$ cat src/rtl/trng_word_gen.sv
// Ring-oscillator TRNG with rate divider, von Neumann debiasing, repetition-count
// health test and valid/ready word packing.

module trng #(
  parameter int NUM_OSCILLATORS = 2,
  parameter int NUM_INVERTER    = 3
) (
  input  logic clk,
  input  logic rst_n,
  input  logic trng_en,
  output logic trng_out
);

  logic [NUM_OSCILLATORS-1:0] w_taps;
  logic                       r_out;

  // Each oscillator is an odd-length inverting ring advanced once per clock; distinct seeds decorrelate them.
  for (genvar g = 0; g < NUM_OSCILLATORS; g++) begin : g_osc
    logic [NUM_INVERTER-1:0] r_ring;

    always_ff @(posedge clk or negedge rst_n) begin
      if (!rst_n) begin
        r_ring <= NUM_INVERTER'(g);
      end else if (trng_en) begin
        r_ring <= {r_ring[NUM_INVERTER-2:0], ~r_ring[NUM_INVERTER-1]};
      end
    end

    assign w_taps[g] = r_ring[NUM_INVERTER-1];
  end

  always_ff @(posedge clk or negedge rst_n) begin
    if (!rst_n) begin
      r_out <= 1'b0;
    end else if (trng_en) begin
      r_out <= ^w_taps;
    end
  end

  assign trng_out = r_out;

endmodule

module trng_word_gen #(
  parameter int NUM_OSCILLATORS = 2,
  parameter int NUM_INVERTER    = 3,
  parameter int WORD_WIDTH      = 32,
  parameter int SAMPLE_DIV      = 4,
  parameter int REP_LIMIT       = 16
) (
  input  logic                  clk,
  input  logic                  rst_n,
  input  logic                  enable,
  input  logic                  debias_en,
  input  logic                  ready_i,
  output logic [WORD_WIDTH-1:0] data_o,
  output logic                  valid_o,
  output logic                  health_fail_o
);

  localparam int DIV_W = (SAMPLE_DIV > 1) ? $clog2(SAMPLE_DIV) : 1;
  localparam int REP_W = $clog2(REP_LIMIT + 1);
  localparam int BIT_W = $clog2(WORD_WIDTH + 1);
  localparam logic [DIV_W-1:0] DIV_MAX  = DIV_W'(SAMPLE_DIV - 1);
  localparam logic [REP_W-1:0] REP_MAX  = REP_W'(REP_LIMIT);
  localparam logic [BIT_W-1:0] BIT_FULL = BIT_W'(WORD_WIDTH);

  logic                  w_trng_out;
  logic                  r_sync1;
  logic                  r_raw;
  logic [DIV_W-1:0]      r_div_cnt;
  logic [REP_W-1:0]      r_rep_cnt;
  logic [REP_W-1:0]      w_rep_next;
  logic                  r_prev;
  logic                  r_phase;
  logic                  r_first;
  logic                  r_debias_q;
  logic [WORD_WIDTH-1:0] r_shreg;
  logic [BIT_W-1:0]      r_bit_cnt;
  logic                  w_tick;
  logic                  w_fail_now;
  logic                  w_debias_chg;
  logic                  w_emit;
  logic                  w_bit;
  logic                  w_full;
  logic                  w_xfer;

  trng #(
    .NUM_OSCILLATORS(NUM_OSCILLATORS),
    .NUM_INVERTER   (NUM_INVERTER)
  ) trng_i (
    .clk     (clk),
    .rst_n   (rst_n),
    .trng_en (enable),
    .trng_out(w_trng_out)
  );

  // The synchroniser is only reset by rst_n so raw stays valid across enable toggles.
  always_ff @(posedge clk or negedge rst_n) begin
    if (!rst_n) begin
      r_sync1    <= 1'b0;
      r_raw      <= 1'b0;
      r_debias_q <= 1'b0;
    end else begin
      r_sync1    <= w_trng_out;
      r_raw      <= r_sync1;
      r_debias_q <= debias_en;
    end
  end

  assign w_tick       = enable && (r_div_cnt == DIV_MAX);
  assign w_debias_chg = debias_en != r_debias_q;
  assign w_full       = r_bit_cnt == BIT_FULL;

  always_comb begin
    w_rep_next = REP_W'(1);
    if (r_rep_cnt != '0 && r_raw == r_prev) begin
      w_rep_next = (r_rep_cnt == REP_MAX) ? REP_MAX : r_rep_cnt + REP_W'(1);
    end
  end

  assign w_fail_now = w_tick && !health_fail_o && (w_rep_next == REP_MAX);

  // A pair only emits on its second tick, and only when the two samples differ.
  always_comb begin
    w_emit = 1'b0;
    w_bit  = r_raw;
    if (w_tick && !health_fail_o && !w_fail_now) begin
      if (!debias_en) begin
        w_emit = 1'b1;
      end else if (r_phase && !w_debias_chg) begin
        w_emit = r_first != r_raw;
        w_bit  = r_first;
      end
    end
  end

  assign w_xfer = enable && w_full && !w_fail_now && (!valid_o || ready_i);

  always_ff @(posedge clk or negedge rst_n) begin
    if (!rst_n) begin
      r_div_cnt     <= '0;
      r_rep_cnt     <= '0;
      r_prev        <= 1'b0;
      r_phase       <= 1'b0;
      r_first       <= 1'b0;
      r_shreg       <= '0;
      r_bit_cnt     <= '0;
      data_o        <= '0;
      valid_o       <= 1'b0;
      health_fail_o <= 1'b0;
    end else if (!enable) begin
      r_div_cnt     <= '0;
      r_rep_cnt     <= '0;
      r_phase       <= 1'b0;
      r_bit_cnt     <= '0;
      valid_o       <= 1'b0;
      health_fail_o <= 1'b0;
    end else begin
      if (w_tick) begin
        r_div_cnt <= '0;
        r_rep_cnt <= w_rep_next;
        r_prev    <= r_raw;
      end else begin
        r_div_cnt <= r_div_cnt + DIV_W'(1);
      end

      if (w_fail_now || w_debias_chg) begin
        r_phase <= 1'b0;
      end else if (w_tick && debias_en && !health_fail_o) begin
        r_phase <= !r_phase;
        if (!r_phase) begin
          r_first <= r_raw;
        end
      end

      // A bit emitted during a transfer becomes bit 0 of the next word.
      if (w_fail_now) begin
        health_fail_o <= 1'b1;
        valid_o       <= 1'b0;
        r_bit_cnt     <= '0;
      end else if (w_xfer) begin
        data_o    <= r_shreg;
        valid_o   <= 1'b1;
        r_bit_cnt <= w_emit ? BIT_W'(1) : '0;
      end else begin
        if (valid_o && ready_i) begin
          valid_o <= 1'b0;
        end
        if (w_emit && !w_full) begin
          r_bit_cnt <= r_bit_cnt + BIT_W'(1);
        end
      end

      if (w_emit && (!w_full || w_xfer)) begin
        r_shreg <= {r_shreg[WORD_WIDTH-2:0], w_bit};
      end
    end
  end

endmodule

$ cat config.mk
export PLATFORM = asap7
export DESIGN_NAME = trng_word_gen
export DESIGN_NICKNAME = d
export VERILOG_FILES = /design/src/rtl/trng_word_gen.sv
export SDC_FILE = /design/constraint.sdc
export NUM_CORES = 1
export LEC_CHECK = 0
export ABC_CLOCK_PERIOD_IN_PS = 1345
export BUFFER_PORTS_ARGS = -buffer_cell BUFx4_ASAP7_75t_R
export CORE_MARGIN = 0.75
export CORE_UTILIZATION = 45
export CORNER = WC
export CTS_BUF_LIST = BUFx8_ASAP7_75t_R
export DETAILED_ROUTE_END_ITERATION = 8
export GPL_ROUTABILITY_DRIVEN = 0
export PLACE_DENSITY_LB_ADDON = 0.15
export SLEW_MARGIN = 10
export SYNTH_ARGS = -nofsm -noshare
export SYNTH_HDL_FRONTEND = slang
export SYNTH_HIERARCHICAL = 1
export SYNTH_MINIMUM_KEEP_SIZE = 0
export SYNTH_SLANG_ARGS = --single-unit
$ cat constraint.sdc
# times in ps, capacitances in fF
create_clock -name clk -period 1345 [get_ports clk]
set_clock_uncertainty 20 [all_clocks]
set_input_delay 269 -clock clk [delete_from_list [all_inputs] [get_ports clk]]
set_output_delay 269 -clock clk [all_outputs]
set_load 1 [all_outputs]
# Yosys cells after proc, flatten, opt, wreduce, memory -nomap -nowiden
# Index checks and enable logic that the tools add are counted.
# Widths: inputs -> output; s select.
dict set report word_totals {
  inputBits 5
  elab_cells 91
  output_inout_bits 34
  reg_bits 92
}
dict set report classes {
  n_bitwise 5
  n_reduce_logical 29
  muxes 26
  n_eq_ne 12
  n_addsub 3
}
# operator count
set op_table {}
lappend op_table {{$mux 6} 4}
lappend op_table {{$mux 5} 4}
lappend op_table {{$mux 1} 16}
lappend op_table {{$logic_and 1x1->1} 14}
lappend op_table {{$eq 5x5->1 const B} 2}
lappend op_table {{$ne 4x1->1 const B} 2}
lappend op_table {{$add 6x1->6 const B} 1}
lappend op_table {{$eq 6x6->1 const B} 1}
lappend op_table {{$logic_not 1->1} 6}
lappend op_table {{$add 5x1->5 const B} 1}
lappend op_table {{$not 1->1} 5}
lappend op_table {{$reduce_bool 5->1} 1}
lappend op_table {{$mux 2} 2}
lappend op_table {{$ne 2x1->1 const B} 2}
lappend op_table {{$reduce_and 2->1} 2}
lappend op_table {{$reduce_and 4->1} 1}
lappend op_table {{$logic_or 1x1->1} 3}
lappend op_table {{$ne 3x1->1 const B} 1}
lappend op_table {{$reduce_and 3->1} 1}
lappend op_table {{$add 2x1->2 const B} 1}
lappend op_table {{$eq 2x2->1 const B} 1}
lappend op_table {{$ne 1x1->1} 2}
lappend op_table {{$reduce_xor 2->1} 1}
lappend op_table {{$eq 1x1->1} 1}

# Logic depth before layout (Yosys ltp)
# Gate-level depths: netlist (run 1).
dict set report depth {
  depth_word 13
  mapped_depth 8
  mapped_depth_nobuf 5
}

# By module
# The synthesis (run 1) kept the hierarchy.
# mod cells_per_inst n_inst seq_area_each_um2 area_each_um2
set by_module_without_submodules {}
lappend by_module_without_submodules {trng_word_gen 385 1 32.222 62.650}
lappend by_module_without_submodules {trng 31 1 2.654 4.768}

# Worst setup path after synthesis (run 1)
# OpenSTA, ideal clock, no wires.
dict set report synth_path {
  path_kind {input to register}
  startpoint {input port enable}
  endpoint {register r_shreg[10]}
  path_slack_ps 725.6
  stages 6
  setup_time_ps 37.2
  arrival_ps 562.2
  n_path_buf 2
  required_time_ps 1287.8
  cell_sequence {BUFx2 AND5x1 OA211x2 OAI21x1 BUFx6f AOI21x1}
}
dict set report synth_via {
  elab_chain_len 9
  word_cells_on_any_way 12
  cone_classes {mux: 1; reduce/logical: 11}
}
# item line
set synth_lines {}
lappend synth_lines {{start, declared} 53} ;# input logic enable,
lappend synth_lines {{$logic_and 1x1->1} 111} ;# assign w_tick = enable && (r_div_cnt == DIV_MAX);
lappend synth_lines {{$logic_and 1x1->1} {122, 128}}
lappend synth_lines {{$logic_and 1x1->1} 122} ;# assign w_fail_now = w_tick && !health_fail_o && (w_rep_next == REP_MAX);
lappend synth_lines {{$logic_not 1->1} {128, 138}}
lappend synth_lines {{$logic_and 1x1->1 (2 in a row)} 138} ;# assign w_xfer = enable && w_full && !w_fail_now && (!valid_o || ready_i);
lappend synth_lines {{$logic_or 1x1->1} 195} ;# if (w_emit && (!w_full || w_xfer)) begin
lappend synth_lines {{$logic_and 1x1->1} 195}
lappend synth_lines {{$reduce_and 2->1 (no source line) *} --}
lappend synth_lines {{end signal, assigned} 196} ;# r_shreg <= {r_shreg[WORD_WIDTH-2:0], w_bit};
lappend synth_lines {{end, declared} 78} ;# logic [WORD_WIDTH-1:0] r_shreg;
# Every way passes the cells marked *; elsewhere a longest branch is shown, timed or not.
# A chain may end at the register's enable or synchronous reset.

# Worst setup path in the final report (run 1)
dict set report layout_path {
  startpoint {input port enable}
  endpoint {register r_shreg[29]}
}
# The elaborated chain is that of the path after synthesis.

==> results of run 1 <==
-- cell usage after synthesis (2+ instances only) --
library cell,n,area share
AND2x2,6,0.0078
AND3x1,8,0.010
AND4x1,3,0.0045
AND5x1,3,0.0052
AO21x1,2,0.0026
AOI21x1,66,0.11
BUFx2,16,0.017
BUFx3,4,0.0052
BUFx4f,3,0.0052
BUFx6f,7,0.015
DFFASRHQNx1,92,0.52
INVx1,49,0.032
NAND2x1,17,0.022
NOR2x1,6,0.0078
OA211x2,67,0.12
OA21x2,14,0.021
OAI21x1,9,0.016
OAI22x1,2,0.0043
OR2x2,6,0.0078
OR3x1,9,0.012
OR4x1,7,0.011
OR5x1,2,0.0035
TIEHIx1,2,0.0013
XNOR2x1,2,0.0052
XNOR2x2,4,0.0095
XOR2x2,3,0.0071
-- stage by stage --
| stage | hold slack, ps | area, µm² | power (mW) |
|---|---|---|---|
| after floorplan | 47.23 | 71.35 | 0.06803 |
| after global placement | 49.64 | 75.16 | 0.07024 |
| after detailed placement | 51.26 | 75.16 | 0.07037 |
| after CTS | 48.36 | 77.33 | 0.1128 |
| after global routing | 50.59 | 77.33 | 0.1157 |
| final | 48.38 | 77.33 | 0.1118 |
-- state kept, by name, indices dropped and copies added, names as in the netlist, 2 cells and up --
register and flops:
r_rep_cnt 5, r_bit_cnt 6, r_div_cnt 2, data_o 32, r_shreg 32, trng_i/g_osc.r_ring 6
-- placed cells by master, fill, tap and decap left out, types with 3 or more instances in the layout --
master and n:
AND4x1 3, NAND2x1 17, XNOR2x2 4, BUFx8 11, OR2x2 6, OA21x2 14, INVx1 53, BUFx2 6
AND2x2 6, XOR2x2 3, OR3x1 9, DFFASRHQNx1 92, OAI21x1 9, BUFx4 38, TIEHIx1 92, AND3x1 8
AND5x1 3, OA211x2 67, OR4x1 7, NOR2x1 6, AOI21x1 66
-- final timing paths --
kind / endpoint / slack, ps / depth (start not counted)
min reg2reg: r_raw / 48 / 1
max reg2reg: r_shreg[29] / 536 / 7
max: r_shreg[29] / 499 / 7
min: r_raw / 48 / 1
min in group asynchronous: data_o[15] / 225 / 1
max in group asynchronous: trng_i/g_osc[1].r_ring[0] / 845 / 2
-- kinds of logic (layout without fill, tap and decap cells) --
group                  Yosys count  after routing  synth area share
AND/OR/NAND/NOR                 68             68           0.09364
AO/OA/AOI/OAI                  165            165            0.2874
XOR/XNOR                         9              9           0.02184
buffers and inverters           80            109           0.07850
other                            2             92          0.001298
flip-flops                      92             92            0.5173
-- layout make-up --
cell class              count  area (µm²)
fillers                   787       70.95
multi-input cells         242       27.18
clock buffers              11       1.925
well taps                  90       2.624
clock inverters             5      0.2479
inverters                  49       2.143
repair buffers             44       4.316
tie cells                  92       4.024
flip-flops and latches     92       34.88
-- power by group through the flow --
| stage | Clock (mW) | Combinational (mW) | Sequential (mW) |
|---|---|---|---|
| 2_1_floorplan | 0 | 0.00985 | 0.0582 |
| 3_3_place_gp | 0 | 0.0117 | 0.0586 |
| 3_5_place_dp | 0 | 0.0117 | 0.0586 |
| 4_1_cts | 0.0437 | 0.0118 | 0.0574 |
| 5_1_grt | 0.0457 | 0.0124 | 0.0575 |
| 6_report | 0.0427 | 0.0118 | 0.0574 |
-- per-layer routing --
metal | global-route usage | up-vias | share of wire
M1 | - | 1596 | -
M2 | 0.1643 | 2472 | 0.40
M3 | 0.1504 | 146 | 0.52
M4 | 0.01735 | 34 | 0.053
M5 | 0.02451 | 0 | 0.024
M6 | 0 | 0 | 0
M7 | 0 | - | 0
-- critical path: cells and delay by family --
kind	cells	cell delay [ps]
buffers and inverters	3	265
AO/OA/AOI/OAI	3	245
AND/OR/NAND/NOR	1	70
==> results.md, run 1 <==
- Status: finished clean
- Leakage power: 825.2 nW
- Clock buffer depth: 2
- CTS resizes: 0
- Layout area overhead: 14.71%
- Wire length on M4: 58 µm
- Antenna-violating nets left: 0
- Crit-path cells: BUFx4 -> AND5x1 -> BUFx2 -> OA211x2 -> OAI21x1 -> BUFx2 -> AOI21x1
- Setup Buffers After CTS: 0
- Synthesized flop and latch total: 92
- Worst Hold Class: reg -> reg
- Die width: 13.74 µm
- Fin util: 0.5215
- Mapped Cells: 416
- Clk slew on worst S/H paths: 25 ps
- Clk root buf: BUFx8
- CP Data Required Time: 1364 ps
- H-tree depth: 3
- Die Span Y: 13.74 µm
- Min Tclk post-route: 845.7 ps
- Clock power frac: 0.382
- WL/cell: 1.755 µm
- Sw Ratio: 0.2634
- Part of the power in registers: 0.513
- Worst skew pair latency: 77 ps
- DRC viols: 0
- DRT M2 WL: 438 µm
- Post-Route Setup TNS: 0 ps
- TritonCTS clock tree: done
- Synth cell types: 33
- Worst-path fanout max: 34
- RSZ-0062 raised after global routing: false
- DP Worst Slack: 420.4 ps
- Peak VDD IR: 473.9 µV
- Crit. Startpoint: enable
- Dpl cells: 609
- Final Setup Violations: 0
- Final Max Slew Viols: 0
- Crit-path most repeated cell: BUFx2
- Critical path arrival: 865 ps
- Die area: 188.8 µm²
- Vias in the first global route: 3951
- Final Hold Viols: 0
- Routed vias: 4248
- Placeable Area: 148.3 µm²
- Vias per inst: 6.797
- Fin cells: 625
- Top Ports: 39
- Cell-internal power: 81.55 µW
- Synth async-reset ratio: 1.000
- CTS Sinks: 92
- Final Worst Setup Slack: 499.3 ps
- CTS Hold Buffers Added: 0
- Max Cap Viol: 0
- Psw: 29.46 µW
- Share of cells above drive strength 1: 0.2972
- M3 wire length: 573 µm
- Drt first pass iters: 3
- First-pass GRT wire length: 1.826 mm
- Worst R2R Start: r_rep_cnt[0]
- Count of buffers inserted at the top-level ports: 38
- CP Launch Type: primary input
- DPL Wire Length: 725.9 µm
- Average size of a mapped cell: 0.1621 µm²
- Worst-Margin Slew: 262.1 ps
- Starting Density: 0.4547
- Ys flop type: DFFASRHQNx1
- HP Start: r_sync1
- Initial drt markers: 124
- Gate power share: 0.105
- Max Fclk: 1182 MHz
- Post-synthesis sequential area ratio: 0.5173
- Synth warnings: 33
- Pwr dens: 1446 mW/mm²
- Final Routed Wirelength: 1.097 mm
- GRT overflow: 0
- Row count: 45
- Cts bufs inserted: 9
- CP peak stage delay: 127 ps
- Worst setup path class: in -> reg
- Tot GR Track Use: 0.07301
- Final net count: 535
- ANT cells: 0
- Post-Synthesis Cell Area: 67.42 µm²
- Slowest CP cell: OA211x2
- Largest net degree at the start of global routing: 69
- CP Capture Type: register
- Fin crit share: 0.6288
- Slew margin rel.: 0.1808
No activity file was read; power rests on OpenSTA's default activity.
==> run 2: changes to the inputs <==
--- a/config.mk
+++ b/config.mk
@@ -5,7 +5,8 @@
 export SDC_FILE = /design/constraint.sdc
 export NUM_CORES = 1
 export LEC_CHECK = 0
-export ABC_CLOCK_PERIOD_IN_PS = 1345
+export ABC_AREA = 1
+export ABC_CLOCK_PERIOD_IN_PS = 760
 export BUFFER_PORTS_ARGS = -buffer_cell BUFx4_ASAP7_75t_R
 export CORE_MARGIN = 0.75
 export CORE_UTILIZATION = 45
==> constraint.sdc (replaced) <==
# times in ps, capacitances in fF
create_clock -name clk -period 760 [get_ports clk]
set_clock_uncertainty 20 [all_clocks]
set_input_delay 152 -clock clk [delete_from_list [all_inputs] [get_ports clk]]
set_output_delay 152 -clock clk [all_outputs]
set_load 1 [all_outputs]
==> results.md, run 2 <==
- Compound-Gate Fraction of Synth Area: 0.09826
- Storage cell area: 34.88 µm²
- Top Ports: 39
- Critical path arrival: 678 ps
- Worst skew pair latency: 79 ps
- Final Routed Wirelength: 1.033 mm
- Starting Density: 0.4595
- CTS resizes: 0
- CP peak stage delay: 133 ps
- Most frequent cells in the layout: INVx1, DFFASRHQNx1, TIEHIx1, NAND2x1, NOR2x1
- Clk root buf: BUFx8
- Design Area, Final: 83.02 µm²
- Final Max Slew Viols: 0
- Most common library cells after synthesis: INVx1, DFFASRHQNx1, NAND2x1
- Worst setup path class: reg -> reg
- Slew margin rel.: 0.2337
- Worst-path fanout max: 32
- Post-synth top area cell: DFFASRHQNx1
- H-tree depth: 3
- RSZ-0062 raised after global routing: false
- CP Capture Type: register
- CTS Hold Buffers Added: 0
- Ys flop type: DFFASRHQNx1
- Largest family of logic cells by synthesized area: simple AND/OR/NAND/NOR gates
- Share of cells above drive strength 1: 0.1761
- Clk slew on worst S/H paths: 26 ps
- Drt first pass iters: 4
- Synth warnings: 33
- # fillers: 855
- Initial drt markers: 107
- Max Fclk: 1538 MHz
- Final Setup Violations: 0
- DRT M2 WL: 420 µm
- CP Launch Type: register
- Top cell type's share of synthesized area: 0.4836
- Synthesized flop and latch total: 92
- CTS Sinks: 92
- Die Span Y: 14.16 µm
- Synth cell types: 31
- Routed vias: 4177
- GRT overflow: 0
- Final Hold Viols: 0
- Largest cells by area after synthesis: DFFASRHQNx1, NAND3x1, NAND2x1
- Peak VDD IR: 1130 µV
- Wire length on M4: 64 µm
- Final net count: 619
- Layout area overhead: 15.12%
- Tot GR Track Use: 0.07009
- CP Data Required Time: 788 ps
- Placeable Area: 156.9 µm²
- Synth async-reset ratio: 1.000
- Area of the multi-input gates: 30.65 µm²
- DPL Wire Length: 716.3 µm
- Crit-path cells: NAND2x2 -> NOR2x2 -> AOI21x1 -> OAI21x1 -> NOR2x1 -> AOI21x1 -> NAND3x1 -> BUFx3 -> NAND3x1 -> NAND2x2
- Vias in the first global route: 4071
- XOR/XNOR Fraction of Synth Area: 0.01779
- Mapped Cells: 490
- HP Start: r_sync1
- Slowest CP cell: DFFASRHQNx1
- Post-synthesis sequential area ratio: 0.4836
- M3 wire length: 519 µm
- Clock buffer depth: 2
- Biggest regs: data_o (32), r_shreg (32)
- Die area: 200.5 µm²
- Setup Buffers After CTS: 0
- Max Cap Viol: 0
- Largest net degree at the start of global routing: 65
- Vias per inst: 5.875
- Hold slack: 47.26 ps
- Status: finished clean
- Most common cell after layout, fill and taps aside: INVx1
- Cts bufs inserted: 9
- Worst R2R Start: r_rep_cnt[0]
- Row count: 46
- Leakage power: 786.1 nW
- Simple-Gate Fraction of Synth Area: 0.3089
- Average size of a mapped cell: 0.1472 µm²
- Crit. Startpoint: r_rep_cnt[0]
- Count leader, synth: INVx1
- First-pass GRT wire length: 1.801 mm
- Worst Hold Class: reg -> reg
- ANT cells: 0
- Post-Route Setup TNS: 0 ps
- Min Tclk post-route: 650.2 ps
- Post-synthesis adder-cell area fraction: 0
- DRC viols: 0
- Placed cell area: 80.93 µm²
- Antenna-violating nets left: 0
- Top layer in use: M5
- Count of buffers inserted at the top-level ports: 38
- TritonCTS clock tree: done
- Die width: 14.16 µm
- WL/cell: 1.453 µm
- Post-Synthesis Cell Area: 72.11 µm²
- Pwr dens: 2328 mW/mm²
- Worst-Margin Slew: 245.2 ps
- Fin crit share: 0.8555
==> run 2: path summary, 6_finish.rpt <==
| check | end | slack (ps) | cells after the start |
|---|---|---|---|
| setup / recovery | r_shreg[26] | 110 | 10 |
| hold / removal | r_raw | 47 | 1 |
| setup reg to reg | r_shreg[26] | 110 | 10 |
| hold reg to reg | r_raw | 47 | 1 |
| max in group asynchronous | r_shreg[11] | 445 | 2 |
| min in group asynchronous | data_o[18] | 91 | 1 |
==> run 2: area by class of cell <==
| type | instances | share of cell area |
|---|---|---|
| inverters | 96 | 0.05181 |
| repair buffers | 43 | 0.05304 |
| flip-flops and latches | 92 | 0.4201 |
| multi-input cells | 280 | 0.3692 |
| clock buffers | 9 | 0.01897 |
| clock inverters | 7 | 0.006147 |
| tie cells | 92 | 0.04847 |
| well taps | 92 | 0.03231 |
==> run 2: per-layer routing <==
| layer | vias to the layer above | global-route usage |
|---|---|---|
| M6 | 0 | 0 |
| M5 | 0 | 0.01924 |
| M3 | 131 | 0.1411 |
| M7 | - | 0 |
| M2 | 2370 | 0.1585 |
| M1 | 1645 | - |
| M4 | 31 | 0.02529 |
==> run 2: per-stage QoR <==
step	util	worst slack [ps]	power (mW)	cells
CTS	0.5290	115.4	0.1957	711
detailed placement	0.5157	100.7	0.1213	695
global route	0.5290	90.04	0.2010	711
floorplan	-	191.5	0.1126	580
global placement	0.5157	109.7	0.1210	695
finish	0.5290	109.8	0.1933	711
==> run 2: power breakdown <==
part,internal (mW),switching (mW)
logic,0.0146,0.0181
clock network,0.0343,0.0394
registers,0.0816,0.00455
==> run 2: critical path: cells and delay by family (launching register included) <==
family                 cells  cell delay, ps
AO/OA/AOI/OAI              3             117
buffers and inverters      1             112
flip-flops                 1             133
AND/OR/NAND/NOR            6             210
==> run 2: cell families (layout without fill, tap and decap cells) <==
group	count (synthesis)	after routing
flip-flops	92	92
XOR/XNOR	8	8
buffers and inverters	116	155
AND/OR/NAND/NOR	202	202
other	2	92
AO/OA/AOI/OAI	70	70
==> run 3: changes to the inputs <==
--- a/config.mk
+++ b/config.mk
@@ -8,7 +8,6 @@
 export ABC_AREA = 1
 export ABC_CLOCK_PERIOD_IN_PS = 760
 export BUFFER_PORTS_ARGS = -buffer_cell BUFx4_ASAP7_75t_R
-export CORE_MARGIN = 0.75
 export CORE_UTILIZATION = 45
 export CORNER = WC
 export CTS_BUF_LIST = BUFx8_ASAP7_75t_R
@@ -18,6 +17,4 @@
 export SLEW_MARGIN = 10
 export SYNTH_ARGS = -nofsm -noshare
 export SYNTH_HDL_FRONTEND = slang
-export SYNTH_HIERARCHICAL = 1
-export SYNTH_MINIMUM_KEEP_SIZE = 0
 export SYNTH_SLANG_ARGS = --single-unit
==> results.md, run 3 <==
- Cell count along the critical path: 11
- Worst skew pair latency: 79 ps
- Hold slack: 48.59 ps
- Final Setup Violations: 0
- Worst Hold Class: reg -> reg
- Worst setup path class: reg -> reg
- Min Tclk post-route: 628.5 ps
- Worst-Margin Slew: 198.4 ps
- Post-Synthesis Cell Area: 70.32 µm²
- Routed vias: 4193
- Crit-path cells: NAND2x2 -> NOR2x2 -> NOR2x1 -> NAND2x1 -> NAND2x2 -> INVx1 -> AOI21x1 -> NAND2x1 -> BUFx5 -> NOR2x1 -> AO21x1
- CP Capture Type: register
- Die area: 210.3 µm²
- Worst-path fanout max: 65
- Pwr dens: 2174 mW/mm²
- CTS Hold Buffers Added: 0
- DRT M2 WL: 457 µm
- Mapped Cells: 492
- CP delay by family, top: simple AND/OR/NAND/NOR gates
- Final Max Slew Viols: 0
- Final Routed Wirelength: 1.071 mm
- Worst R2R Path Depth: 11
- Antenna-violating nets left: 0
- Post-synthesis sequential area ratio: 0.4960
- Synth warnings: 1
- Clk slew on worst S/H paths: 27 ps
- Final Hold Viols: 0
- Synthesized flop and latch total: 92
- Placeable Area: 154.9 µm²
- Biggest regs: data_o (32), r_shreg (32)
- Synth async-reset ratio: 1.000
- Ys flop type: DFFASRHQNx1
- H-tree depth: 3
- Drt first pass iters: 3
- DPL Wire Length: 724.1 µm
- Largest net degree at the start of global routing: 66
- Critical path arrival: 659 ps
- Leakage power: 816.0 nW
- Clock buffer depth: 2
- Most common cell after layout, fill and taps aside: INVx1
- Post-Route Setup TNS: 0 ps
- Clk root buf: BUFx8
- Top Ports: 39
- TritonCTS clock tree: done
- Slew margin rel.: 0.3800
- Top cell type's share of synthesized area: 0.4960
- GRT overflow: 0
- Share of cells above drive strength 1: 0.1334
- Die Span Y: 14.50 µm
- WL/cell: 1.500 µm
- Setup Buffers After CTS: 0
- Fin util: 0.5308
- Status: finished clean
- Count of buffers inserted at the top-level ports: 38
- Max Cap Viol: 0
- Worst Path Buf+Inv: 2
- Most frequent cells in the layout: INVx1, DFFASRHQNx1, TIEHIx1, NAND2x1, NOR2x1
- Vias in the first global route: 4076
- CTS Sinks: 92
- Row count: 46
- Starting Density: 0.4539
- M3 wire length: 516 µm
- DRC viols: 0
- Cts bufs inserted: 9
- Peak VDD IR: 922.2 µV
- Synth cell types: 26
- Fin crit share: 0.8270
- Die width: 14.50 µm
- CP Launch Type: register
- Post-synth top area cell: DFFASRHQNx1
- ANT cells: 0
- First-pass GRT wire length: 1.850 mm
- CTS resizes: 0
- Max Fclk: 1591 MHz
- RSZ-0062 raised after global routing: false
- CP Data Required Time: 790 ps
- Layout area overhead: 16.94%
- Slowest CP cell: DFFASRHQNx1
- Count leader, synth: INVx1
- CP peak stage delay: 132 ps
- Most common library cells after synthesis: INVx1, DFFASRHQNx1, NAND2x1
- Vias per inst: 5.873
- Wire length on M4: 64 µm
- Top layer in use: M5
- Largest cells by area after synthesis: DFFASRHQNx1, NAND2x1, NAND3x1
- Hold Path Stages: 1
- Final net count: 622
- Initial drt markers: 110
- Tot GR Track Use: 0.06711
- Average size of a mapped cell: 0.1429 µm²
## run 3: cell types whose count changed after synthesis, moves of 4 or more
cell | previous run | this run
OAI21x1 | 14 | 10
AND4x1 | 4 | 0
AOI21x1 | 8 | 12
BUFx2 | 5 | 14
NAND2x1 | 58 | 83
NAND2x2 | 25 | 3
## run 3: through the flow
step           cell area, µm²  instances  power (mW)  worst slack [ps]
2_1_floorplan           74.30        583     0.09851             172.7
3_3_place_gp            79.84        698      0.1029             116.9
3_5_place_dp            79.84        698      0.1032             106.4
4_1_cts                 82.23        714      0.1806             135.4
5_1_grt                 82.23        714      0.1856             105.1
6_report                82.23        714      0.1787             131.5
## run 3: cell families after synthesis
kind of cell,count (synthesis),synth area share
flip-flops,92,0.4960
XOR/XNOR,9,0.02053
AO/OA/AOI/OAI,70,0.1001
buffers and inverters,117,0.08314
AND/OR/NAND/NOR,203,0.2996
other,1,0.0006220
## run 3: layout make-up
| class | count | area (µm²) |
|---|---|---|
| clock inverters | 7 | 0.8165 |
| multi-input cells | 282 | 29.55 |
| clock buffers | 9 | 1.575 |
| tie cells | 92 | 4.024 |
| repair buffers | 43 | 4.461 |
| flip-flops and latches | 92 | 34.88 |
| well taps | 92 | 2.683 |
| inverters | 97 | 4.243 |
| fillers | 847 | 72.70 |
## run 3: worst paths after layout
check                             start  slack [ps]           end
max in group asynchronous         rst_n         463    data_o[25]
setup reg to reg           r_rep_cnt[0]         131     data_o[5]
min in group asynchronous         rst_n          93  r_rep_cnt[3]
hold / removal                  r_sync1          49         r_raw
hold reg to reg                 r_sync1          49         r_raw
setup / recovery           r_rep_cnt[0]         131     data_o[5]
## run 3: power by group
group | internal (mW) | leakage, nW | switching, mW
Sequential | 0.0729 | 175 | 0.00404
Combinational | 0.00938 | 601 | 0.0143
Clock | 0.0353 | 39.4 | 0.0420
## run 3: metal layers
| metal | track usage | up-vias |
|---|---|---|
| M2 | 0.1589 | 2371 |
| M1 | - | 1649 |
| M5 | 0.02577 | 0 |
| M4 | 0.01641 | 30 |
| M3 | 0.1290 | 143 |
| M7 | 0 | - |
| M6 | 0 | 0 |
